===== src/rtl/word_bank_splitter_pkg.sv =====
// Shared definitions for the word bank splitter: FSM encoding, bank-select
// constants and default geometry.
package word_bank_splitter_pkg;

    localparam int DEFAULT_WIDTH = 32;
    localparam int DEFAULT_WORDS = 16;

    localparam logic F32_BANK = 1'b0;
    localparam logic S32_BANK = 1'b1;

    typedef enum logic [1:0] {
        IDLE = 2'd0,
        LOAD = 2'd1,
        DONE = 2'd2
    } state_t;

endpackage


===== src/rtl/word_bank_splitter_if.sv =====
// Serial word input bus with bank select.
// Handshake: a word transfers on a rising clk edge where in_valid = 1 and
// in_ready = 1; the producer keeps in_data/in_valid stable until that edge,
// and in_ready depends only on the consumer's state, never on in_valid.
interface word_bank_splitter_if
    import word_bank_splitter_pkg::*;
#(
    parameter int WIDTH = DEFAULT_WIDTH
) ();

    logic             sel;
    logic             in_valid;
    logic [WIDTH-1:0] in_data;
    logic             in_ready;

    modport master (
        output sel,
        output in_valid,
        output in_data,
        input  in_ready
    );

    modport slave (
        input  sel,
        input  in_valid,
        input  in_data,
        output in_ready
    );

endinterface


===== src/rtl/word_bank_splitter_bank_regfile.sv =====
// One bank: WORDS x WIDTH register array with a single indexed write port
// and the whole array exposed as a flat vector (word k at [k*WIDTH +: WIDTH]).
module bank_regfile
    import word_bank_splitter_pkg::*;
#(
    parameter int WIDTH = DEFAULT_WIDTH,
    parameter int WORDS = DEFAULT_WORDS,
    parameter int IW    = $clog2(WORDS)
) (
    input  logic                   clk,
    input  logic                   rst,
    input  logic                   we,
    input  logic [IW-1:0]          idx,
    input  logic [WIDTH-1:0]       wdata,
    output logic [WIDTH*WORDS-1:0] bank
);

    logic [WORDS-1:0][WIDTH-1:0] mem;

    assign bank = mem;

    // Write only the addressed word; every other word holds its contents.
    always_ff @(posedge clk or posedge rst) begin
        if (rst) begin
            mem <= '0;
        end else if (we) begin
            mem[idx] <= wdata;
        end
    end

endmodule


===== src/rtl/word_bank_splitter.sv =====
// Collects a burst of WORDS serial words into one of two banks (f32 / s32),
// chosen by sel at the first word of the burst. A one-cycle DONE state
// closes each burst with a done pulse and sets the bank's sticky full flag.
module word_bank_splitter
    import word_bank_splitter_pkg::*;
#(
    parameter int WIDTH = DEFAULT_WIDTH,
    parameter int WORDS = DEFAULT_WORDS
) (
    input  logic                   clk,
    input  logic                   rst,
    word_bank_splitter_if.slave    bus,
    output logic [WIDTH*WORDS-1:0] f32_bank,
    output logic [WIDTH*WORDS-1:0] s32_bank,
    output logic                   f32_full,
    output logic                   s32_full,
    output logic                   done,
    output logic                   done_bank,
    output state_t                 state
);

    localparam int CW = $clog2(WORDS);
    localparam logic [CW-1:0] LAST = CW'(WORDS - 1);

    state_t        state_q;
    logic [CW-1:0] count;
    logic          bank_q;

    logic          accept;
    logic          wr_bank;
    logic [CW-1:0] wr_idx;
    logic          f32_we;
    logic          s32_we;

    // Ready is withheld only in DONE and while reset is held.
    assign bus.in_ready = !rst && (state_q != DONE);
    assign accept       = bus.in_valid && bus.in_ready;
    assign state        = state_q;

    // The first word of a burst is steered by the live sel; later words by
    // the latched bank so sel changes mid-burst have no effect.
    assign wr_bank = (state_q == IDLE) ? bus.sel : bank_q;
    assign wr_idx  = (state_q == IDLE) ? '0 : count;
    assign f32_we  = accept && (wr_bank == F32_BANK);
    assign s32_we  = accept && (wr_bank == S32_BANK);

    // Burst sequencing, done pulse and sticky full flags.
    always_ff @(posedge clk or posedge rst) begin
        if (rst) begin
            state_q   <= IDLE;
            count     <= '0;
            bank_q    <= F32_BANK;
            done      <= 1'b0;
            done_bank <= 1'b0;
            f32_full  <= 1'b0;
            s32_full  <= 1'b0;
        end else begin
            done <= 1'b0;
            case (state_q)
                IDLE: begin
                    if (accept) begin
                        bank_q  <= bus.sel;
                        count   <= CW'(1);
                        state_q <= LOAD;
                    end
                end
                LOAD: begin
                    if (accept) begin
                        count <= count + CW'(1);
                        if (count == LAST) begin
                            state_q   <= DONE;
                            done      <= 1'b1;
                            done_bank <= bank_q;
                            if (bank_q == F32_BANK) begin
                                f32_full <= 1'b1;
                            end else begin
                                s32_full <= 1'b1;
                            end
                        end
                    end
                end
                DONE: begin
                    state_q <= IDLE;
                end
                default: begin
                    state_q <= IDLE;
                end
            endcase
        end
    end

    bank_regfile #(.WIDTH(WIDTH), .WORDS(WORDS), .IW(CW)) u_f32_bank (
        .clk   (clk),
        .rst   (rst),
        .we    (f32_we),
        .idx   (wr_idx),
        .wdata (bus.in_data),
        .bank  (f32_bank)
    );

    bank_regfile #(.WIDTH(WIDTH), .WORDS(WORDS), .IW(CW)) u_s32_bank (
        .clk   (clk),
        .rst   (rst),
        .we    (s32_we),
        .idx   (wr_idx),
        .wdata (bus.in_data),
        .bank  (s32_bank)
    );

endmodule


===== src/flat_wrapper.sv =====
// flat-port wrapper written by rule: the top's interface ports become plain ports
module word_bank_splitter_flat import word_bank_splitter_pkg::*;
#(
    parameter int WIDTH = DEFAULT_WIDTH,
    parameter int WORDS = DEFAULT_WORDS
)
  (clk, rst, f32_bank, s32_bank, f32_full, s32_full, done, done_bank, state, bus_sel, bus_in_valid, bus_in_data, bus_in_ready);
  word_bank_splitter_if #(.WIDTH(WIDTH)) bus_i ();
  input  logic clk;
  input  logic rst;
  output logic [WIDTH*WORDS-1:0] f32_bank;
  output logic [WIDTH*WORDS-1:0] s32_bank;
  output logic f32_full;
  output logic s32_full;
  output logic done;
  output logic done_bank;
  output state_t state;
  input wire logic [$bits(bus_i.sel)-1:0] bus_sel;
  input wire logic [$bits(bus_i.in_valid)-1:0] bus_in_valid;
  input wire logic [$bits(bus_i.in_data)-1:0] bus_in_data;
  output wire logic [$bits(bus_i.in_ready)-1:0] bus_in_ready;
  assign bus_i.sel = bus_sel;
  assign bus_i.in_valid = bus_in_valid;
  assign bus_i.in_data = bus_in_data;
  assign bus_in_ready = bus_i.in_ready;
  word_bank_splitter #(.WIDTH(WIDTH), .WORDS(WORDS)) u_core (.clk(clk), .rst(rst), .bus(bus_i), .f32_bank(f32_bank), .s32_bank(s32_bank), .f32_full(f32_full), .s32_full(s32_full), .done(done), .done_bank(done_bank), .state(state));
endmodule

===== config.mk =====
export PLATFORM = ihp-sg13g2
export DESIGN_NAME = word_bank_splitter_flat
export DESIGN_NICKNAME = d
export VERILOG_FILES = /design/src/rtl/word_bank_splitter_pkg.sv /design/src/rtl/word_bank_splitter_if.sv /design/src/rtl/word_bank_splitter_bank_regfile.sv /design/src/rtl/word_bank_splitter.sv /design/src/flat_wrapper.sv
export SDC_FILE = /design/constraint.sdc
export NUM_CORES = 2
export LEC_CHECK = 0
export ABC_CLOCK_PERIOD_IN_PS = 27500
export CAP_MARGIN = 10
export CORE_UTILIZATION = 61
export DETAILED_ROUTE_END_ITERATION = 16
export DONT_BUFFER_PORTS = 1
export PLACE_DENSITY = 0.87
export SLEW_MARGIN = 20
export SYNTH_ARGS = -nofsm -noshare
export SYNTH_HDL_FRONTEND = slang
export SYNTH_SLANG_ARGS = --single-unit
export TNS_END_PERCENT = 100

===== constraint.sdc =====
create_clock -name clk -period 27.5 [get_ports clk]
set_input_delay 5.5 -clock clk [delete_from_list [all_inputs] [get_ports clk]]
set_output_delay 5.5 -clock clk [all_outputs]
set_load 0.05 [all_outputs]

======== After elaboration in Yosys (flattened, before gate mapping) ========
Index checks and enable logic that the tools add are counted.
cells by class
  div/mod/pow operators ................... 0
  shift operators ......................... 0
  mux-type cells .......................... 16
  equality and inequality tests ........... 6
  reductions and logical operators ........ 14
  bitwise operators ....................... 2
  add/sub/neg operators ................... 1
  magnitude comparators ................... 2
  multipliers ............................. 0
operators with widths
  cell                 count
  $bwmux 512           2
  $demux 32 s4         1
  $mux 32              1
  $mux 4               3
  $reduce_and 3->1     3
  $pmux 4 s2           1
  $reduce_and 4->1     2
  $mux 2               3
  $ne 2x1->1 const B   3
  $logic_and 1x1->1    5
  $lt 4x5->1 const B   1
  $add 4x1->4 const B  1
  $eq 4x4->1 const B   1
  $ge 4x1->1 const B   1
  $mux 1               4
  $pmux 2 s2           1
  $eq 2x1->1 const B   1
  $logic_not 2->1      1
  $ne 2x2->1 const B   1
  $not 1->1            2
  $reduce_and 2->1     1
  $reduce_bool 2->1    1
  $logic_not 1->1      1
word-level totals
  output and inout bits ................... 1031
  memories ................................ 0
  input bits .............................. 36
  register bits ........................... 1035
  RAM bits ................................ 0
  bits in latches ......................... 0
  ROM bits ................................ 0

======== Depth between registers and ports, before layout ========
  depth in word-level cells ............... 7
  mapped depth ............................ 9
  mapped depth without buffers ............ 4

======== Modules after synthesis ========
A second synthesis with hierarchy kept.
second synthesis, totals
  cells, all modules ...................... 2390
  area total of the unflattened synthesis .. 73025.9 um^2
by module, submodules not included
  module              times used  area an instance (um^2)  seq. area each (um^2)  cells each
  bank_regfile        2           36028.5                  25082.3                1166
  word_bank_splitter  1           968.8                    538.9                  58

======== Worst setup path after synthesis ========
Ideal clock, no wire load.
  path type ............................... input to register
  from .................................... in rst
  to ...................................... reg u_core.u_f32_bank.mem (netlist bit u_core.u_f32_bank.bank[32])
  cell stages on the path ................. 7
  arrival time ............................ 24.081 ns
  slack ................................... 3.296 ns
  path through ............................ buf_2 inv_1 nand4_1 nor2_2 buf_8 buf_16 mux2_1
between the ends
  longest elaborated chain between the ends .. 4
RTL lines
  what                              RTL line                               text
  start: declaration                flat_wrapper.sv:10                     input logic rst;
  $logic_not 1->1 (no source line)  -
  $logic_and 1x1->1                 word_bank_splitter.sv:36               assign bus.in_ready = !rst && (state_q != DONE);
  $logic_and 1x1->1                 word_bank_splitter.sv:37               assign accept = bus.in_valid && bus.in_ready;
  $logic_and 1x1->1                 word_bank_splitter.sv:44               assign f32_we = accept && (wr_bank == F32_BANK);
  end signal: indexed assignment    word_bank_splitter_bank_regfile.sv:27  mem[idx] <= wdata;
  end: declaration                  word_bank_splitter_bank_regfile.sv:18  logic [WORDS-1:0][WIDTH-1:0] mem;
Every way passes these cells.
A chain may end at the register's enable or synchronous reset.

======== Final worst setup path ========
  from .................................... in rst
  to ...................................... out bus_in_ready
between the ends
  longest elaborated chain between the ends .. 2
RTL lines
  what                              RTL line                  text
  $logic_not 1->1 (no source line)  -
  $logic_and 1x1->1                 word_bank_splitter.sv:36
  end: declaration                  flat_wrapper.sv:21        output wire logic [$bits(bus_i.in_ready)-1:0] bus_in_ready;
Every way passes these cells.

==> results.md <==
* Final setup vio count at 0
* R2R cell count at 8
* Die area at 148000 sq um
* Post-Synthesis Cells at 2430
* Total core area at 121000 sq um
* Chip width at 385 microns
* Worst skew pair latency at 440 ps
* GRT overflow at 0
* Drt via density at 8.80
* Hold path startpoint: u_core.count[2]
* Ys Warns at 1
* Clk slew on worst S/H paths at 20 ps
* Num CTS Buffers at 179
* Failing checks: fanout limit
* CTS HTree Levels at 5
* Worst vdd ir at 0.916 mV
* Setup WS pre-CTS at 16120 ps
* Sequential-to-total area share from yosys stat at 68.0%
* Post-DP HPWL at 134000 microns
* Drt first pass iters at 5
* Post-Route WL at 189000 microns
* Hold_buf cts at 0
* Clk_skew at 61.8 ps
* Largest net degree at the start of global routing at 33
* Mapped cell area at 74500 sq um
* I/O pin count at 1067
* Hold Crit Depth at 2
* Highest-delay cell along the critical path: a21oi_1
* # Taps at 0
* Vias at 23269
* RSZ-0062 raised after global routing: false
* Outcome: complete, but fails checks
* Critical path class: in -> out
* Required @ worst endpoint at 22000 ps
* Slew @ Worst Pin at 1090 ps
* Lkg Pwr at 3330 nW
* First-pass GRT wire length at 256000 microns
* Crit path capture type: output port
* Placed cell area at 72500 sq um
* Final std cells w/o fill at 2643
* Maximum clock frequency at 87.8 MHz
* Worst path bufs/invs at 0
* Global-route usage over all layers at 15.9%
* Max-fanout violation count at 1
* Post-CTS Setup Repair Bufs at 0
* Netlist cell types at 27
* Share of cells above drive strength 1 at 7.83%
* Fin worst setup slack at 16110 ps
* Initial Utilization at 61.4%
* Critical path cell sequence: a21oi_1
* Final Hold Vio Count at 0
* Hold Crit Class: reg -> reg
* Area Growth Syn to Fin at 8.31%
* Clk root buf: buf_16
* Cell count after placement at 2461
* CP Launch Type: input port
* Number of global-route vias before repair at 23105
* Initial antenna violation count at 0
* CP Max Fanout at 5
* Max Cap Violations at 0
* Mean Syn Cell Area at 30.7 sq um
* Reg2reg start: u_core.state[0]
* Worst hold endpoint: u_core.count[2]
* Slew headroom at 56.6%
* Final period util at 41.4%
* Post-synth top flop: dfrbpq_1
* Ant diodes at 0
* #FFs+latches synth at 1035
* Pwr Density at 73.5 nW/um^2
* Net Count, Synth at 2466
* Detail Route Antenna Nets at 0
* Post-cts resize count at 0
* Crit-path max cell delay at 380 ps
* Die Ht at 385 microns
* Data arrival, critical path at 5890 ps
* DR iter-0 viols at 2254
* Placement Rows at 92
* Final Max Tran Viols at 0
* Final cell utilization of the core at 66.5%
* Reg2Reg Capture Point: u_core.u_s32_bank.bank[273]
* I/O Buffers at 0
* CTS sink cnt at 1035
* Finished layout cell area at 80700 sq um
* Layout fillers at 4300
* Final #Nets at 2678
* Flop2flop setup slack at 24320 ps
* Tmin final at 11390 ps
* GP Congestion at 0.635
* Clock buffer depth at 4
* Setup_tns at 0 ps
* Critical path's top delay family: compound AO/OA/AOI/OAI gates
* CTS tree: built
* WL/cell at 71.6 microns
* Drt drc at 0
==> worst reg2reg max path, stage delays in order, from the launching register on <==
cell and delay (ps):
dfrbpq_1 180, buf_1 360, nor2b_2 280, nand4_1 430
nor3_2 430, buf_1 390, buf_1 360, buf_1 340
mux2_1 250
==> cells in the mapped netlist (all sizes together), types with 5 or more instances <==
library cell  instances  area share, %
nand2                10           0.10
nor2                 16           0.22
o21ai                 6          0.073
mux2               1026             25
nand3                10           0.12
nor3                 10           0.16
buf                 280            5.8
nand2b                5          0.061
nor2b                 7           0.10
dfrbpq             1035             68
==> metrics by stage <==
stage | hold WS [ps] | total power, mW
after detailed placement | 334 | 4.46
after global placement | 310 | 4.42
after floorplan | 356 | 4.34
after global routing | 361 | 6.03
after CTS | 339 | 5.90
final | 339 | 5.93
==> worst max-delay path by stage <==
stage / from / slack (ps) / cells past startpoint / end
after detailed placement: rst / 16120 / 1 / bus_in_ready
final: rst / 16110 / 1 / bus_in_ready
after CTS: rst / 16120 / 1 / bus_in_ready
after floorplan: rst / 3300 / 7 / u_core.u_f32_bank.bank[32]
after global routing: rst / 16110 / 1 / bus_in_ready
after global placement: rst / 16140 / 1 / bus_in_ready
==> flip-flops by register name (all words and copies together), names as in the netlist <==
register and flops:
u_core.s32_full 1, u_core.u_f32_bank.bank 512, u_core.state 2, u_core.done_bank 1
u_core.f32_full 1, u_core.bank_q 1, u_core.u_s32_bank.bank 512, u_core.count 4
u_core.done 1
==> per-layer routing <==
layer   wire length [microns]  GRT usage, %  vias up
Metal5                    510        0.0644        -
Metal4                   8560          1.12       43
Metal3                  84900          25.4      994
Metal2                  95200          38.4    12498
Metal1                      -             -     9734
==> power by group <==
group          total [mW]  switching, mW  internal, mW
registers            4.10           1.28          2.82
clock network        1.44          0.471         0.963
logic               0.400          0.139         0.260
total                5.93           1.89          4.04
==> cells by family after synthesis <==
kind of cell / Yosys count / synth area share, %
simple gates: 72 / 1.02
buf+inv: 284 / 5.82
compound gates: 13 / 0.173
mux: 1026 / 25.0
flops: 1035 / 68.0
==> cell usage in the layout (no fill, tap or decap) <==
cell type and instances:
nor4_1 1, nor4_2 3, nor2_1 3, buf_1 311, nand2_2 1, and2_1 4
dfrbpq_1 1035, o21ai_1 6, nand3_1 10, nand2_1 9, a21oi_1 3, nand4_1 4
nand2b_1 5, and4_1 2, a22oi_1 2, nor2b_1 3, nor3_1 6, nor2b_2 4
mux2_1 1026, nor3_2 4, inv_1 4, buf_16 182, nor2_2 13, a21o_1 2
==> final cells by class <==
cell class                 count  area, sq um  share of cell area [%]
multi-input combinational   1111        19500                    24.2
inverter                       4         21.8                  0.0270
sequential                  1035        50700                    62.8
timing repair buffer         311         2260                    2.80
clock buffer                 182         8260                    10.2
Power figures use the tool's default switching activity.
